The PDK used here is ASAP7 with modified .lib files: the timing, capacitance and power values were changed, while the .lef, .gds and wire RC files are unchanged. All results below are for the modified .lib, and differ from what the original PDK gives.

<file path="src/rtl/intersection_ctrl_if.sv">
// Lamp/request bundle between the intersection sequencer and the roadside I/O.
// The master side is the sequencer: it reads the sensors and drives the lamps.
interface intersection_ctrl_if;
    logic       side_req;
    logic       ped_req;
    logic       main_green;
    logic       main_yellow;
    logic       main_red;
    logic       side_green;
    logic       side_yellow;
    logic       side_red;
    logic       walk;
    logic       ped_pending;
    logic [2:0] phase;

    modport master (
        input  side_req, ped_req,
        output main_green, main_yellow, main_red,
        output side_green, side_yellow, side_red,
        output walk, ped_pending, phase
    );

    modport slave (
        output side_req, ped_req,
        input  main_green, main_yellow, main_red,
        input  side_green, side_yellow, side_red,
        input  walk, ped_pending, phase
    );
endinterface

</file>
<file path="src/rtl/intersection_ctrl.sv">
// Two-road phase sequencer: tick prescaler + per-phase tick timer, Moore lamp decode.
// Lamps change one cycle after the deciding tick; no backpressure, requests are level/latched.
module intersection_ctrl #(
    parameter int TICK_DIV = 50_000_000,
    parameter int T_MG_MIN = 30,
    parameter int T_Y      = 3,
    parameter int T_AR     = 2,
    parameter int T_SG     = 15
) (
    input  logic                clk,
    input  logic                rst,
    intersection_ctrl_if.master bus
);

    typedef enum logic [2:0] {
        MAIN_G = 3'd0,
        MAIN_Y = 3'd1,
        ALL_R1 = 3'd2,
        SIDE_G = 3'd3,
        SIDE_Y = 3'd4,
        ALL_R2 = 3'd5
    } state_t;

    localparam int CW    = (TICK_DIV > 1) ? $clog2(TICK_DIV) : 1;
    localparam int T_M1  = (T_MG_MIN > T_SG) ? T_MG_MIN : T_SG;
    localparam int T_M2  = (T_Y > T_AR) ? T_Y : T_AR;
    localparam int T_MAX = (T_M1 > T_M2) ? T_M1 : T_M2;
    localparam int TW    = (T_MAX > 1) ? $clog2(T_MAX) : 1;

    localparam logic [CW-1:0] CNT_LAST = CW'(TICK_DIV - 1);
    localparam logic [TW-1:0] MG_LAST  = TW'(T_MG_MIN - 1);
    localparam logic [TW-1:0] Y_LAST   = TW'(T_Y - 1);
    localparam logic [TW-1:0] AR_LAST  = TW'(T_AR - 1);
    localparam logic [TW-1:0] SG_LAST  = TW'(T_SG - 1);

    logic [CW-1:0] cnt;
    logic          tick;
    logic [TW-1:0] tmr;
    logic          ped_q;
    state_t        state_q;
    state_t        state_d;

    assign tick = (cnt == CNT_LAST);

    // Prescaler is free-running so phase boundaries stay tick-aligned.
    always_ff @(posedge clk) begin
        if (rst) begin
            cnt <= '0;
        end else if (tick) begin
            cnt <= '0;
        end else begin
            cnt <= cnt + CW'(1);
        end
    end

    always_comb begin
        state_d = state_q;
        case (state_q)
            MAIN_G: if (tick && tmr == MG_LAST && (bus.side_req || ped_q)) state_d = MAIN_Y;
            MAIN_Y: if (tick && tmr == Y_LAST)  state_d = ALL_R1;
            ALL_R1: if (tick && tmr == AR_LAST) state_d = SIDE_G;
            SIDE_G: if (tick && tmr == SG_LAST) state_d = SIDE_Y;
            SIDE_Y: if (tick && tmr == Y_LAST)  state_d = ALL_R2;
            ALL_R2: if (tick && tmr == AR_LAST) state_d = MAIN_G;
            default: state_d = ALL_R2;
        endcase
    end

    always_ff @(posedge clk) begin
        if (rst) begin
            state_q <= MAIN_G;
        end else begin
            state_q <= state_d;
        end
    end

    // Main green parks at its last count so a late request needs only the next tick.
    always_ff @(posedge clk) begin
        if (rst) begin
            tmr <= '0;
        end else if (state_d != state_q) begin
            tmr <= '0;
        end else if (tick && !(state_q == MAIN_G && tmr == MG_LAST)) begin
            tmr <= tmr + TW'(1);
        end
    end

    // Entering SIDE_G serves the request, so the clear beats a coincident press.
    always_ff @(posedge clk) begin
        if (rst) begin
            ped_q <= 1'b0;
        end else if (state_d == SIDE_G && state_q != SIDE_G) begin
            ped_q <= 1'b0;
        end else if (bus.ped_req && state_q != SIDE_G) begin
            ped_q <= 1'b1;
        end
    end

    assign bus.main_green  = (state_q == MAIN_G);
    assign bus.main_yellow = (state_q == MAIN_Y);
    assign bus.main_red    = !(state_q == MAIN_G || state_q == MAIN_Y);
    assign bus.side_green  = (state_q == SIDE_G);
    assign bus.side_yellow = (state_q == SIDE_Y);
    assign bus.side_red    = !(state_q == SIDE_G || state_q == SIDE_Y);
    assign bus.walk        = (state_q == SIDE_G);
    assign bus.ped_pending = ped_q;
    assign bus.phase       = state_q;

endmodule

</file>
<file path="src/flat_wrapper.sv">
// flat-port wrapper written by rule: the top's interface ports become plain ports
module intersection_ctrl_flat 
#(
    parameter int TICK_DIV = 50_000_000,
    parameter int T_MG_MIN = 30,
    parameter int T_Y      = 3,
    parameter int T_AR     = 2,
    parameter int T_SG     = 15
)
  (clk, rst, bus_side_req, bus_ped_req, bus_main_green, bus_main_yellow, bus_main_red, bus_side_green, bus_side_yellow, bus_side_red, bus_walk, bus_ped_pending, bus_phase);
  intersection_ctrl_if bus_i ();
  input  logic clk;
  input  logic rst;
  input wire logic [$bits(bus_i.side_req)-1:0] bus_side_req;
  input wire logic [$bits(bus_i.ped_req)-1:0] bus_ped_req;
  output wire logic [$bits(bus_i.main_green)-1:0] bus_main_green;
  output wire logic [$bits(bus_i.main_yellow)-1:0] bus_main_yellow;
  output wire logic [$bits(bus_i.main_red)-1:0] bus_main_red;
  output wire logic [$bits(bus_i.side_green)-1:0] bus_side_green;
  output wire logic [$bits(bus_i.side_yellow)-1:0] bus_side_yellow;
  output wire logic [$bits(bus_i.side_red)-1:0] bus_side_red;
  output wire logic [$bits(bus_i.walk)-1:0] bus_walk;
  output wire logic [$bits(bus_i.ped_pending)-1:0] bus_ped_pending;
  output wire logic [$bits(bus_i.phase)-1:0] bus_phase;
  assign bus_i.side_req = bus_side_req;
  assign bus_i.ped_req = bus_ped_req;
  assign bus_main_green = bus_i.main_green;
  assign bus_main_yellow = bus_i.main_yellow;
  assign bus_main_red = bus_i.main_red;
  assign bus_side_green = bus_i.side_green;
  assign bus_side_yellow = bus_i.side_yellow;
  assign bus_side_red = bus_i.side_red;
  assign bus_walk = bus_i.walk;
  assign bus_ped_pending = bus_i.ped_pending;
  assign bus_phase = bus_i.phase;
  intersection_ctrl #(.TICK_DIV(TICK_DIV), .T_MG_MIN(T_MG_MIN), .T_Y(T_Y), .T_AR(T_AR), .T_SG(T_SG)) u_core (.clk(clk), .rst(rst), .bus(bus_i));
endmodule
</file>
<file path="config.mk">
export PLATFORM = asap7
export DESIGN_NAME = intersection_ctrl_flat
export DESIGN_NICKNAME = d
export VERILOG_FILES = /design/src/rtl/intersection_ctrl_if.sv /design/src/rtl/intersection_ctrl.sv /design/src/flat_wrapper.sv
export SDC_FILE = /design/constraint.sdc
export NUM_CORES = 1
export LEC_CHECK = 0
export ABC_AREA = 1
export BUFFER_PORTS_ARGS = -buffer_cell BUFx2_ASAP7_75t_R
export CAP_MARGIN = 15
export CORE_MARGIN = 1.2
export CORE_UTILIZATION = 49
export CORNER = TC
export DETAILED_ROUTE_END_ITERATION = 10
export GPL_TIMING_DRIVEN = 0
export PLACE_DENSITY = 0.68
export SETUP_SLACK_MARGIN = 20.0
export SLEW_MARGIN = 20
export SYNTH_ARGS = -nofsm -noshare
export SYNTH_HDL_FRONTEND = slang
export SYNTH_SLANG_ARGS = --single-unit
export TC_NLDM_LIB_FILES = /design/modified/asap7sc7p5t_AO_RVT_TT_nldm_211120.lib /design/modified/asap7sc7p5t_INVBUF_RVT_TT_nldm_220122.lib /design/modified/asap7sc7p5t_OA_RVT_TT_nldm_211120.lib /design/modified/asap7sc7p5t_SIMPLE_RVT_TT_nldm_211120.lib /design/modified/asap7sc7p5t_SEQ_RVT_TT_nldm_220123.lib
</file>
<file path="constraint.sdc">
# times in ps, capacitances in fF
create_clock -name clk -period 320 [get_ports clk]
set_clock_uncertainty 20 [all_clocks]
set_input_delay 64 -clock clk [delete_from_list [all_inputs] [get_ports clk]]
set_output_delay 64 -clock clk [all_outputs]
set_load 1 [all_outputs]
</file>
<file path="asap7_excerpts/config.mk">
# Some lines of asap7/config.mk
# The design's config.mk overrides what is set with ?=.
export DONT_USE_CELLS          = *x1p*_ASAP7* *xp*_ASAP7*
export DONT_USE_CELLS          += SDF* ICG*
export PLACE_DENSITY ?= 0.60
export MIN_ROUTING_LAYER       ?= M2
export MIN_CLK_ROUTING_LAYER   ?= M4
export MAX_ROUTING_LAYER       ?= M7
</file>
<file path="asap7_excerpts/tech.lef">
# Some lines of asap7/lef/asap7_tech_1x_201209.lef
LAYER M2
  TYPE ROUTING ;
  DIRECTION HORIZONTAL ;
  WIDTH 0.018 ;
  PITCH 0.045 0.036 ;
END M2
LAYER M3
  TYPE ROUTING ;
  DIRECTION VERTICAL ;
  PITCH 0.036 ;
  WIDTH 0.018 ;
END M3
LAYER M4
  TYPE ROUTING ;
  DIRECTION HORIZONTAL ;
  PITCH 0.048 ;
  WIDTH 0.024 ;
END M4
LAYER M5
  TYPE ROUTING ;
  DIRECTION VERTICAL ;
  PITCH 0.048 ;
  WIDTH 0.024 ;
END M5
LAYER M6
  TYPE ROUTING ;
  DIRECTION HORIZONTAL ;
  PITCH 0.064 ;
  WIDTH 0.032 ;
END M6
LAYER M7
  TYPE ROUTING ;
  DIRECTION VERTICAL ;
  PITCH 0.064 ;
  WIDTH 0.032 ;
  TYPE ROUTING ;
  DIRECTION VERTICAL ;
END M7
# Some lines of asap7/lef/asap7sc7p5t_28_R_1x_220121a.lef
SITE asap7sc7p5t
  CLASS CORE ;
  SIZE 0.054 BY 0.270 ;
END asap7sc7p5t
</file>
<file path="asap7_excerpts/setRC.tcl">
# Some lines of asap7/setRC.tcl
# kohm/um and fF/um, for estimates until the routed wires are extracted.
set_layer_rc -layer M2 -resistance 4.62311E-02 -capacitance 1.84542E-01
set_layer_rc -layer M3 -resistance 3.63251E-02 -capacitance 1.53955E-01
set_layer_rc -layer M4 -resistance 2.03083E-02 -capacitance 1.89434E-01
set_layer_rc -layer M5 -resistance 1.93005E-02 -capacitance 1.71593E-01
set_layer_rc -layer M6 -resistance 1.18619E-02 -capacitance 1.76146E-01
set_layer_rc -layer M7 -resistance 1.25311E-02 -capacitance 1.47030E-01
set_wire_rc -signal -resistance 3.23151E-02 -capacitance 1.73323E-01
set_wire_rc -clock -resistance 5.13971E-02 -capacitance 1.44549E-01
</file>
<file path="asap7_excerpts/modified/cells.lib">
/* Modified .lib (not the original ASAP7 values) */
/* Excerpt of the modified library that the flow read. Cells: for some kinds of gate, the type with
   the most instances after synthesis (run 1). Some cells of the worst setup path after synthesis
   (run 1) are included. Some of that path's arcs have their delay table, with only the index points
   near the path's slews and loads. Further tables are examples, with their first few index points
   only. All files have the units and conditions of the first. Other cells, attributes and tables
   are omitted. */
/* /design/modified/asap7sc7p5t_AO_RVT_TT_nldm_211120.lib (modified) */
library (asap7sc7p5t_AO_RVT_TT_nldm_211120) {
  delay_model : table_lookup;
  capacitive_load_unit (1,ff);
  leakage_power_unit : "1pW";
  time_unit : "1ps";
  voltage_unit : "1V";
  nom_voltage : 0.7;
  lu_table_template (delay_template_7x7_x1) {
    variable_1 : input_net_transition;
    variable_2 : total_output_net_capacitance;
  }
  cell (AO21x1_ASAP7_75t_R) {
    area : 0.08748;
    leakage_power () {
      value : 264.506;
    }
    pin (Y) {
      direction : output;
      function : "(A1 * A2) + (B)";
      max_capacitance : 46.08;
    }
    pin (A1) {
      direction : input;
      capacitance : 0.44482;
    }
    pin (A2) {
      direction : input;
      capacitance : 0.456016;
    }
    pin (B) {
      direction : input;
      capacitance : 0.45659;
    }
  }
  cell (AO21x2_ASAP7_75t_R) {
    area : 0.10206;
    pin (Y) {
      direction : output;
      function : "(A1 * A2) + (B)";
      max_capacitance : 92.16;
      timing () {
        related_pin : "A1";
        timing_sense : positive_unate;
        timing_type : combinational;
        cell_fall (delay_template_7x7_x1) {
          index_1 ("10, 20, 40");
          index_2 ("1.44, 2.88");
          values ( \
            "27.4901, 31.2099", \
            "31.0113, 34.727", \
            "37.6272, 41.3662" \
          );
        }
      }
    }
    pin (A1) {
      direction : input;
      capacitance : 0.445071;
    }
    pin (A2) {
      direction : input;
      capacitance : 0.45744;
    }
    pin (B) {
      direction : input;
      capacitance : 0.457957;
    }
  }
}
/* /design/modified/asap7sc7p5t_INVBUF_RVT_TT_nldm_220122.lib (modified) */
library (asap7sc7p5t_INVBUF_RVT_TT_nldm_211120) {
  lu_table_template (delay_template_7x7_x1) {
    variable_1 : input_net_transition;
    variable_2 : total_output_net_capacitance;
  }
  power_lut_template (power_template_7x7_x1) {
    variable_1 : input_transition_time;
    variable_2 : total_output_net_capacitance;
  }
  cell (BUFx6f_ASAP7_75t_R) {
    area : 0.1458;
    leakage_power () {
      value : 495.219;
    }
    pin (Y) {
      direction : output;
      function : "A";
      max_capacitance : 184.32;
      timing () {
        related_pin : "A";
        timing_sense : positive_unate;
        timing_type : combinational;
        cell_rise (delay_template_7x7_x1) {
          index_1 ("5, 10, 20");
          index_2 ("5.76, 11.52");
          values ( \
            "12.1484, 15.1677", \
            "13.3738, 16.3974", \
            "15.7139, 18.7249" \
          );
        }
      }
    }
    pin (A) {
      direction : input;
      capacitance : 1.4675;
    }
  }
  cell (INVx1_ASAP7_75t_R) {
    area : 0.04374;
    leakage_power () {
      value : 64.4601;
    }
    pin (Y) {
      direction : output;
      function : "!A";
      max_capacitance : 46.08;
      internal_power () {
        related_pin : "A";
        rise_power (power_template_7x7_x1) {
          index_1 ("5, 10, 20");
          index_2 ("0.72, 1.44, 2.88");
          values ( \
            "0.188443, 0.193373, 0.196704", \
            "0.180167, 0.184819, 0.186243", \
            "0.177266, 0.180206, 0.186051" \
          );
        }
      }
    }
    pin (A) {
      direction : input;
      capacitance : 0.539337;
    }
  }
  cell (INVx3_ASAP7_75t_R) {
    area : 0.0729;
    pin (Y) {
      direction : output;
      function : "!A";
      max_capacitance : 92.16;
      timing () {
        related_pin : "A";
        timing_sense : negative_unate;
        timing_type : combinational;
        cell_rise (delay_template_7x7_x1) {
          index_1 ("10, 20");
          index_2 ("2.88, 5.76");
          values ( \
            "8.16378, 11.4632", \
            "10.8474, 14.6982" \
          );
        }
      }
    }
    pin (A) {
      direction : input;
      capacitance : 1.53717;
    }
  }
}
/* /design/modified/asap7sc7p5t_OA_RVT_TT_nldm_211120.lib (modified) */
library (asap7sc7p5t_OA_RVT_TT_nldm_211120) {
  lu_table_template (delay_template_7x7_x1) {
    variable_1 : input_net_transition;
    variable_2 : total_output_net_capacitance;
  }
  cell (OAI21x1_ASAP7_75t_R) {
    area : 0.11664;
    leakage_power () {
      value : 247.95;
    }
    pin (Y) {
      direction : output;
      function : "(!A1 * !A2) + (!B)";
      max_capacitance : 46.08;
      timing () {
        related_pin : "A1";
        timing_sense : negative_unate;
        timing_type : combinational;
        cell_rise (delay_template_7x7_x1) {
          index_1 ("5, 10");
          index_2 ("0.72, 1.44, 2.88");
          values ( \
            "7.54207, 9.62242, 13.7512", \
            "8.64948, 10.7507, 14.9055" \
          );
        }
      }
    }
    pin (A1) {
      direction : input;
      capacitance : 1.26814;
    }
    pin (A2) {
      direction : input;
      capacitance : 1.08585;
    }
    pin (B) {
      direction : input;
      capacitance : 1.42579;
    }
  }
}
/* /design/modified/asap7sc7p5t_SIMPLE_RVT_TT_nldm_211120.lib (modified) */
library (asap7sc7p5t_SIMPLE_RVT_TT_nldm_211120) {
  lu_table_template (delay_template_7x7_x1) {
    variable_1 : input_net_transition;
    variable_2 : total_output_net_capacitance;
  }
  power_lut_template (power_template_7x7_x1) {
    variable_1 : input_transition_time;
    variable_2 : total_output_net_capacitance;
  }
  cell (AND3x1_ASAP7_75t_R) {
    area : 0.08748;
    leakage_power () {
      value : 192.452;
    }
    pin (Y) {
      direction : output;
      function : "(A * B * C)";
      max_capacitance : 46.08;
    }
    pin (A) {
      direction : input;
      capacitance : 0.707706;
    }
    pin (B) {
      direction : input;
      capacitance : 0.663618;
    }
    pin (C) {
      direction : input;
      capacitance : 0.662748;
    }
  }
  cell (AND3x2_ASAP7_75t_R) {
    area : 0.10206;
    pin (Y) {
      direction : output;
      function : "(A * B * C)";
      max_capacitance : 92.16;
      timing () {
        related_pin : "B";
        timing_sense : positive_unate;
        timing_type : combinational;
        cell_rise (delay_template_7x7_x1) {
          index_1 ("5, 10, 20");
          index_2 ("1.44, 2.88");
          values ( \
            "28.7411, 33.09", \
            "29.9313, 34.2892", \
            "32.3221, 36.6615" \
          );
        }
      }
    }
    pin (A) {
      direction : input;
      capacitance : 0.70855;
    }
    pin (B) {
      direction : input;
      capacitance : 0.660966;
    }
    pin (C) {
      direction : input;
      capacitance : 0.700937;
    }
  }
  cell (NAND2x1_ASAP7_75t_R) {
    area : 0.08748;
    leakage_power () {
      value : 163.312;
    }
    pin (Y) {
      direction : output;
      function : "(!A) + (!B)";
      max_capacitance : 46.08;
      internal_power () {
        related_pin : "B";
        rise_power (power_template_7x7_x1) {
          index_1 ("5, 10, 20");
          index_2 ("0.72, 1.44");
          values ( \
            "0.354828, 0.368943", \
            "0.340869, 0.351927", \
            "0.327059, 0.335474" \
          );
        }
      }
    }
    pin (A) {
      direction : input;
      capacitance : 0.841656;
    }
    pin (B) {
      direction : input;
      capacitance : 0.841781;
    }
  }
  cell (NAND2x2_ASAP7_75t_R) {
    area : 0.1458;
    pin (Y) {
      direction : output;
      function : "(!A) + (!B)";
      max_capacitance : 92.16;
      timing () {
        related_pin : "A";
        timing_sense : negative_unate;
        timing_type : combinational;
        cell_rise (delay_template_7x7_x1) {
          index_1 ("10, 20, 40");
          index_2 ("1.44, 2.88, 5.76");
          values ( \
            "8.28103, 10.3474, 14.4141", \
            "10.7958, 12.8961, 16.9298", \
            "14.6214, 17.4455, 22.1394" \
          );
        }
      }
    }
    pin (A) {
      direction : input;
      capacitance : 1.63374;
    }
    pin (B) {
      direction : input;
      capacitance : 1.73359;
    }
  }
  cell (NOR2x1_ASAP7_75t_R) {
    area : 0.08748;
    leakage_power () {
      value : 173.153;
    }
    pin (Y) {
      direction : output;
      function : "(!A * !B)";
      max_capacitance : 46.08;
      timing () {
        related_pin : "B";
        timing_sense : negative_unate;
        timing_type : combinational;
        cell_fall (delay_template_7x7_x1) {
          index_1 ("10, 20");
          index_2 ("0.72, 1.44");
          values ( \
            "10.6012, 13.5038", \
            "13.6681, 17.3559" \
          );
        }
      }
    }
    pin (A) {
      direction : input;
      capacitance : 0.841142;
    }
    pin (B) {
      direction : input;
      capacitance : 0.854431;
    }
  }
  cell (OR3x1_ASAP7_75t_R) {
    area : 0.08748;
    leakage_power () {
      value : 211.403;
    }
    pin (Y) {
      direction : output;
      function : "(A) + (B) + (C)";
      max_capacitance : 46.08;
      timing () {
        related_pin : "A";
        timing_sense : positive_unate;
        timing_type : combinational;
        cell_rise (delay_template_7x7_x1) {
          index_1 ("5, 10");
          index_2 ("0.72, 1.44, 2.88");
          values ( \
            "10.3777, 12.7647, 17.3009", \
            "11.6847, 14.0672, 18.6106" \
          );
        }
      }
    }
    pin (A) {
      direction : input;
      capacitance : 0.556018;
    }
    pin (B) {
      direction : input;
      capacitance : 0.519878;
    }
    pin (C) {
      direction : input;
      capacitance : 0.520147;
    }
  }
  cell (XOR2x2_ASAP7_75t_R) {
    area : 0.16038;
    leakage_power () {
      value : 399.623;
    }
    pin (Y) {
      direction : output;
      function : "(A * !B) + (!A * B)";
      max_capacitance : 92.16;
      timing () {
        related_pin : "A";
        timing_sense : positive_unate;
        timing_type : combinational;
        when : "!B";
        cell_rise (delay_template_7x7_x1) {
          index_1 ("5, 10, 20");
          index_2 ("1.44, 2.88, 5.76");
          values ( \
            "24.6371, 28.8155, 35.9765", \
            "25.9273, 30.1028, 37.2637", \
            "28.3196, 32.4756, 39.6116" \
          );
        }
      }
    }
    pin (A) {
      direction : input;
      capacitance : 1.06817;
    }
    pin (B) {
      direction : input;
      capacitance : 1.12756;
    }
  }
}
/* /design/modified/asap7sc7p5t_SEQ_RVT_TT_nldm_220123.lib (modified) */
library (asap7sc7p5t_SEQ_RVT_TT_nldm_220123) {
  lu_table_template (delay_template_7x7) {
    variable_1 : input_net_transition;
    variable_2 : total_output_net_capacitance;
  }
  power_lut_template (passive_power_template_7x1) {
    variable_1 : input_transition_time;
  }
  cell (DFFHQNx1_ASAP7_75t_R) {
    area : 0.2916;
    leakage_power () {
      value : 477.853;
    }
    pin (QN) {
      direction : output;
      function : "IQN";
      max_capacitance : 46.08;
      timing () {
        related_pin : "CLK";
        timing_sense : non_unate;
        timing_type : rising_edge;
        cell_rise (delay_template_7x7) {
          index_1 ("5, 10, 20");
          index_2 ("1.44, 2.88, 5.76");
          values ( \
            "50.7233, 58.501, 71.5425", \
            "52.4199, 60.1992, 73.2389", \
            "55.6144, 63.3929, 76.4336" \
          );
        }
      }
    }
    pin (CLK) {
      direction : input;
      capacitance : 0.408273;
      internal_power () {
        when : "(!D * !QN)";
        fall_power (passive_power_template_7x1) {
          index_1 ("5, 10");
          values ( \
            "0.59679, 0.593221" \
          );
        }
      }
    }
    pin (D) {
      direction : input;
      capacitance : 0.480587;
    }
    ff (IQN,IQNN) {
      clocked_on : "CLK";
      next_state : "!D";
    }
  }
}
</file>
The following results are with the modified .lib, not the original.
Use of the excerpt's cells after synthesis (run 1)
- instances and area (library cell ; number ; area of all instances (um^2)):
    NAND2x1 ; 56 ; 4.899
    INVx1 ; 53 ; 2.318
    DFFHQNx1 ; 35 ; 10.206
    NOR2x1 ; 21 ; 1.837
    OR3x1 ; 19 ; 1.662
    AND3x1 ; 15 ; 1.312
    OAI21x1 ; 14 ; 1.633
    NAND2x2 ; 9 ; 1.312
    AO21x1 ; 9 ; 0.787
    XOR2x2 ; 5 ; 0.802
    AND3x2 ; 3 ; 0.306
    BUFx6f ; 2 ; 0.292
    INVx3 ; 2 ; 0.146
    AO21x2 ; 1 ; 0.102
    other types (13) ; 66 ; 7.684
    total ; 310 ; 35.298

Worst setup path after synthesis (run 1), arc by arc
No wires, ideal clock.
- kind: register -> register
- clock arrival at the launching flip-flop: 0.0 ps
- arcs (library cell ; arc ; edges ; slew at the input (ps) ; fanout ; output load (fF) ; arc delay (ps) ; output arrival (ps)):
    DFFHQNx1 ; CLK->QN ; rise->rise ; 0.0 ; 5 ; 5.45 ; 68.4 ; 68.4
    NOR2x2 ; A->Y ; rise->fall ; 57.0 ; 1 ; 1.57 ; 24.7 ; 93.1
    NAND2x2 ; A->Y ; fall->rise ; 24.5 ; 4 ; 4.64 ; 16.5 ; 109.6
    INVx1 ; A->Y ; rise->fall ; 20.4 ; 2 ; 1.65 ; 12.2 ; 121.8
    NAND2x1 ; B->Y ; fall->rise ; 13.6 ; 1 ; 0.85 ; 8.2 ; 130.0
    NOR2x1 ; B->Y ; rise->fall ; 10.8 ; 2 ; 1.28 ; 13.2 ; 143.2
    AO21x2 ; A1->Y ; fall->fall ; 16.9 ; 2 ; 2.44 ; 32.5 ; 175.7
    INVx3 ; A->Y ; fall->rise ; 15.8 ; 5 ; 5.46 ; 13.0 ; 188.7
    BUFx6f ; A->Y ; rise->rise ; 16.8 ; 10 ; 8.90 ; 16.6 ; 205.3
    AND3x2 ; B->Y ; rise->rise ; 12.3 ; 1 ; 0.48 ; 27.6 ; 232.9
- arrival: 232.9 ps
- data required time: 280.2 ps
- slack: 47.4 ps

The following results are with the modified .lib, not the original.
==> impl_metrics.env, run 1 <==
export IMPL_outcome="finished clean"
export IMPL_m4_usage=0.0163
export IMPL_cp_max_fo=6
export IMPL_max_freq_ghz=3.44
export IMPL_layout_drive_gt1_share=0.264
export IMPL_ctsHoldBuffers=0
export IMPL_io_pins=15
export IMPL_finalHoldViolCount=0
export IMPL_rows=30
export IMPL_synth_top_area_share=0.289
export IMPL_first_iter_violations=45
export IMPL_power_switching_w=0.0000495
export IMPL_yosysTopAreaCell="DFFHQNx1"
export IMPL_clock_latency_ps=37
export IMPL_seq_power_share=0.630
export IMPL_combPwrFrac=0.055
export IMPL_hold_depth=2
export IMPL_use_m2=0.130
export IMPL_finalMaxSlewViolations=0
export IMPL_finalCritPeriodShare=0.907
export IMPL_crit_arrival_ps=206
export IMPL_top_usage_layer="M2"
export IMPL_synth_area_leaders="DFFHQNx1 29%, NAND2x1 14%, NAND3x1 7.7%, INVx1 6.6%, NOR2x1 5.2%"
export IMPL_drtAntennaViolNets=0
export IMPL_cts_root_buf="BUFx2"
export IMPL_whs_endpoint="u_core.bus.phase[0]"
export IMPL_yosysMostFrequentCell="NAND2x1"
export IMPL_die_h_um=10.9
export IMPL_synth_top_flop_cell="DFFHQNx1"
export IMPL_p_int_w=0.000166
export IMPL_start_kind="flip-flop"
export IMPL_hold_class="input port to flip-flop"
export IMPL_grtUsagem3=0.108
export IMPL_grt_first_pass_wirelength_um=890
export IMPL_netSwitchingFraction=0.229
export IMPL_dieArea_um2=119
export IMPL_cts_buffers=5
export IMPL_wl_m4_um=23
export IMPL_required_ps=236
export IMPL_drv_cap=0
export IMPL_routed_wl_um=517
export IMPL_m3WireLength_um=242
export IMPL_cts_sinks=35
export IMPL_gp_congestion=0.548
export IMPL_power_frac_clock=0.315
export IMPL_reg2reg_to="u_core.tmr[2]"
export IMPL_r2r_start="u_core.cnt[22]"
export IMPL_synth_cell_type_count=27
export IMPL_wl_m2_um=243
export IMPL_setup_violations=0
export IMPL_slew_headroom=0.786
export IMPL_drc_errors=0
export IMPL_initial_utilization=0.517
export IMPL_overflow=0
export IMPL_synth_seq_cells=35
export IMPL_period_minus_slack_ps=290
export IMPL_nNetsFinal=340
export IMPL_synthArstFlopShare=0
export IMPL_grt_max_degree=12
export IMPL_die_x_um=10.9
export IMPL_routedWlPerCell_um=1.30
export IMPL_h_tree_depth=2
export IMPL_gr_usage_all_layers=0.0554
export IMPL_synth_warnings=1
export IMPL_hpwl_um=421
export IMPL_synth_nets=314
export IMPL_p_per_area_nw_per_um2=5520
export IMPL_rsz0062_at_grt="no"
export IMPL_cts_tree="done"
export IMPL_critical_path_class="flip-flop to primary output"
export IMPL_min_from="rst"
export IMPL_p_leak_nw=62.4
export IMPL_cts_clk_slew_worst_paths_ps=23
export IMPL_synth_common_cells="56 x NAND2x1, 53 x INVx1, 35 x DFFHQNx1, 21 x NOR2x1, 19 x OR3x1"
export IMPL_n_antenna_cell=0
export IMPL_grt_pass1_vias=2136
export IMPL_yosysSeqAreaShare=0.289
export IMPL_reg2regPathDepth=12
export IMPL_syn_avg_cell_area_um2=0.114
export IMPL_core_area_um2=68.2
export IMPL_first_pass_iters=2
export IMPL_syn_to_final_growth_pct=10.9
export IMPL_end_kind="primary output"
export IMPL_portBuffers=14
export IMPL_clockBufferDepth=2
export IMPL_num_vias=2270
export IMPL_synth_cells=310
export IMPL_ir_drop_uv=1760
export IMPL_syn_area_um2=35.3
export IMPL_regToRegSetupSlack_ps=35
export IMPL_setup_tns_final_ps=0
export IMPL_routed_via_density=5.72
export IMPL_final_util=0.574
export IMPL_tightest_slew_ps=68.5
stage by stage:
step | hold slack [ps] | cell area, um2 | total power [W] | std cells | setup slack, ps
CTS | 19.2 | 38.7 | 0.000217 | 392 | 22.4
global route | 18.5 | 39.1 | 0.000221 | 397 | 20.1
floorplan | 35.1 | 35.3 | 0.000151 | 310 | 47.4
global placement | 37.6 | 38.1 | 0.000153 | 384 | 30.4
detailed placement | 38.3 | 38.1 | 0.000153 | 384 | 28.1
finish | 19.7 | 39.1 | 0.000216 | 397 | 29.6
flip-flops by register name (all words and copies together) (netlist names):
signal / flops
u_core.bus.ped_pending: 1
u_core.bus.phase: 3
u_core.cnt: 26
u_core.tmr: 5
how the worst max path moves through the flow:
stage	start	endpoint	slack, ps
6_report	u_core.bus.phase[2]	bus_walk	30
5_1_grt	u_core.bus.phase[2]	bus_walk	20
4_1_cts	u_core.cnt[22]	u_core.tmr[2]	22
3_5_place_dp	u_core.cnt[22]	u_core.tmr[2]	28
3_3_place_gp	u_core.cnt[22]	u_core.tmr[3]	30
2_1_floorplan	u_core.cnt[22]	u_core.cnt[10]	47
per-layer routing:
metal | part of all wire | vias to the layer above
M1 | - | 999
M2 | 0.47 | 1215
M3 | 0.47 | 46
M4 | 0.044 | 10
M5 | 0.015 | 0
M6 | 0 | 0
M7 | 0 | -
what timing repair did:
item                                    in CTS  in global routing
setup buffers                                0                  5
endpoints found under the setup margin       0                  6
gates resized for setup                      0                  1
worst max-delay path, cell delays in order (launching register included):
cell and delay (ps):
DFFHQNx1 74, INVx2 21, OR3x1 34, INVx2 14, BUFx2 14, BUFx2 12
placed cells by master, fill, tap and decap left out, types with 5 or more instances in the layout:
| cell | netlist | layout |
|---|---|---|
| AND2x2 | 5 | 5 |
| AND3x1 | 15 | 15 |
| AO21x1 | 9 | 9 |
| AOI21x1 | 6 | 6 |
| BUFx2 | 1 | 20 |
| BUFx3 | 0 | 5 |
| DFFHQNx1 | 35 | 34 |
| INVx1 | 53 | 54 |
| INVx2 | 16 | 16 |
| NAND2x1 | 56 | 56 |
| NAND2x2 | 9 | 9 |
| NAND3x1 | 17 | 17 |
| NOR2x1 | 21 | 21 |
| NOR2x2 | 8 | 8 |
| OAI21x1 | 14 | 14 |
| OR3x1 | 19 | 19 |
| XOR2x2 | 5 | 5 |
power groups by stage:
stage                     Combinational, W  Sequential (W)  Clock (W)
after floorplan                 0.00000974        0.000141          0
after global placement           0.0000119        0.000142          0
after detailed placement         0.0000120        0.000142          0
after CTS                        0.0000120        0.000136  0.0000694
after global routing             0.0000125        0.000136  0.0000727
final                            0.0000119        0.000136  0.0000681
cells by family after synthesis:
logic type	after synthesis	synth area share
AO/OA/AOI/OAI	31	0.0942
XOR/XNOR	5	0.0227
buffers and inverters	76	0.112
flip-flops	35	0.289
AND/OR/NAND/NOR	163	0.482
area by class of cell:
type,count,area [um2]
plain buffers,3,0.365
clock inverters,2,0.131
inverters,73,3.57
repair buffers,19,1.46
multi-input cells,199,21.2
flip-flops and latches,35,10.2
fillers,384,29.1
clock buffers,6,0.481
well taps,60,1.75
Power figures use the tool's default switching activity.
==> run 2: changes to the inputs <==
Settings changed: MAX_ROUTING_LAYER set to M5.
The following results are with the modified .lib, not the original.
==> run 2 against run 1 <==
Effect of this change:
- critical path depth did not move
- final cell count did not move
- die area did not move
- sequential share of layout area did not move
- sequential power barely moved
- power barely moved
- worst hold slack got worse by 0.39 ps
- maximum frequency fell by 0.12%
- core utilization did not move
- register-to-register slack barely moved
- worst setup slack got worse by 0.34 ps
- combinational power barely moved
- critical path type unchanged
- largest cell class unchanged
- largest power group unchanged
==> impl_metrics.env, run 2 (synthesis gave the netlist of run 1 again) <==
export IMPL_timing_critical_path_slowest_stage_cell="DFFHQNx1"
export IMPL_rsz0062_at_grt="no"
export IMPL_power_frac_clock=0.315
export IMPL_seq_power_share=0.630
export IMPL_p_int_w=0.000166
export IMPL_hpwl_um=421
export IMPL_gr_usage_all_layers=0.0721
export IMPL_grt_pass1_vias=2132
export IMPL_clock_latency_ps=37
export IMPL_routed_wl_um=517
export IMPL_required_ps=236
export IMPL_critical_path_class="flip-flop to primary output"
export IMPL_top_register="u_core.cnt"
export IMPL_core_area_um2=68.2
export IMPL_largest_reg_flops=26
export IMPL_num_vias=2267
export IMPL_end_kind="primary output"
export IMPL_h_tree_depth=2
export IMPL_crit_start="u_core.bus.phase[2]"
export IMPL_die_h_um=10.9
export IMPL_start_kind="flip-flop"
export IMPL_die_x_um=10.9
export IMPL_initial_utilization=0.517
export IMPL_max_stage_delay_ps=74
export IMPL_setup_violations=0
export IMPL_clockBufferDepth=2
export IMPL_stdcell_count=397
export IMPL_ir_drop_uv=1750
export IMPL_routed_via_density=5.71
export IMPL_cts_sinks=35
export IMPL_grt_max_degree=12
export IMPL_io_pins=15
export IMPL_cts_tree="done"
export IMPL_final_cell_mix="56 x NAND2x1, 54 x INVx1, 34 x DFFHQNx1"
export IMPL_first_iter_violations=43
export IMPL_overflow=0
export IMPL_min_from="rst"
export IMPL_max_freq_ghz=3.44
export IMPL_slew_headroom=0.785
export IMPL_gp_congestion=0.587
export IMPL_dp_cells=384
export IMPL_grt_first_pass_wirelength_um=890
export IMPL_rows=30
export IMPL_portBuffers=14
export IMPL_hold_class="input port to flip-flop"
export IMPL_outcome="finished clean"
export IMPL_layout_drive_gt1_share=0.264
export IMPL_cp_max_fo=6
export IMPL_cts_clk_slew_worst_paths_ps=23
export IMPL_netSwitchingFraction=0.229
export IMPL_finalCritPeriodShare=0.908
export IMPL_cts_root_buf="BUFx2"
export IMPL_crit_family="flip-flops"
export IMPL_final_util=0.574
export IMPL_cts_buffers=5
export IMPL_p_per_area_nw_per_um2=5520
export IMPL_drc_errors=0
export IMPL_power_switching_w=0.0000495
export IMPL_r2r_start="u_core.cnt[0]"
export IMPL_period_minus_slack_ps=291
export IMPL_n_antenna_cell=0
export IMPL_combPwrFrac=0.055
export IMPL_drv_cap=0
export IMPL_crit_buf_inv=4
export IMPL_finalHoldViolCount=0
export IMPL_finalMaxSlewViolations=0
export IMPL_routedWlPerCell_um=1.30
export IMPL_p_leak_nw=62.4
export IMPL_dieArea_um2=119
export IMPL_layout_commonest_cell="NAND2x1"
export IMPL_setup_tns_final_ps=0
export IMPL_tightest_slew_ps=68.8
export IMPL_crit_arrival_ps=207
export IMPL_syn_to_final_growth_pct=10.9
export IMPL_drtAntennaViolNets=0
export IMPL_first_pass_iters=2
export IMPL_cp_cell_sequence="INVx2, OR3x1, INVx2, BUFx2, BUFx2"
export IMPL_nNetsFinal=340
run 2: cell counts in the layout (fill, tap and decap cells not counted):
Identical to the previous run, type by type.
run 2: layout make-up:
type | count | area (um2)
Buffer | 3 | 0.365
Clock buffer | 6 | 0.481
Clock inverter | 2 | 0.131
Fill cell | 384 | 29.1
Inverter | 73 | 3.57
Multi-Input combinational cell | 199 | 21.2
Sequential cell | 35 | 10.2
Tap cell | 60 | 1.75
Timing Repair Buffer | 19 | 1.46
run 2: through the flow:
stage / worst slack, ps / cell area, um2 / power, W / hold slack (ps)
after floorplan: 47.4 / 35.3 / 0.000151 / 35.1
after global placement: 30.2 / 38.1 / 0.000153 / 37.6
final: 29.3 / 39.1 / 0.000216 / 19.3
after global routing: 20.2 / 39.1 / 0.000221 / 18.5
after CTS: 22.3 / 38.7 / 0.000217 / 19.2
after detailed placement: 28.0 / 38.1 / 0.000153 / 38.3
run 2: final timing paths:
check / endpoint / slack, ps / cells past startpoint
setup reg to reg: u_core.cnt[20] / 35 / 12
hold reg to reg: u_core.cnt[14] / 38 / 1
setup / recovery: bus_walk / 29 / 5
hold / removal: u_core.bus.phase[0] / 19 / 2
run 2: metal layers:
metal | wire length, um | part of all wire | vias to the layer above | GRT usage
M7 | 0 | 0 | - | -
M6 | 0 | 0 | 0 | -
M5 | 7 | 0.014 | 0 | 0.0138
M4 | 23 | 0.044 | 9 | 0.0163
M3 | 243 | 0.47 | 56 | 0.108
M2 | 243 | 0.47 | 1203 | 0.130
M1 | - | - | 999 | -
run 2: repair_timing:
action | CTS | global route
hold buffers | 0 | 0
gates resized for setup | 0 | 1
setup buffers | 0 | 5
setup endpoints to repair | 0 | 6
run 2: power groups by stage:
stage | combinational (W) | clock, W | sequential [W]
detailed placement | 0.0000120 | 0 | 0.000142
CTS | 0.0000120 | 0.0000694 | 0.000136
global route | 0.0000125 | 0.0000727 | 0.000136
floorplan | 0.00000974 | 0 | 0.000141
global placement | 0.0000119 | 0 | 0.000142
finish | 0.0000119 | 0.0000681 | 0.000136
run 2: worst register-to-register path, delay by kind of cell, from the launching register on:
kind	cells	stage delay, ps
buffers and inverters	3	29
AOI/OAI and AO/OA	1	25
DFF	1	65
and+or+nand+nor	8	137
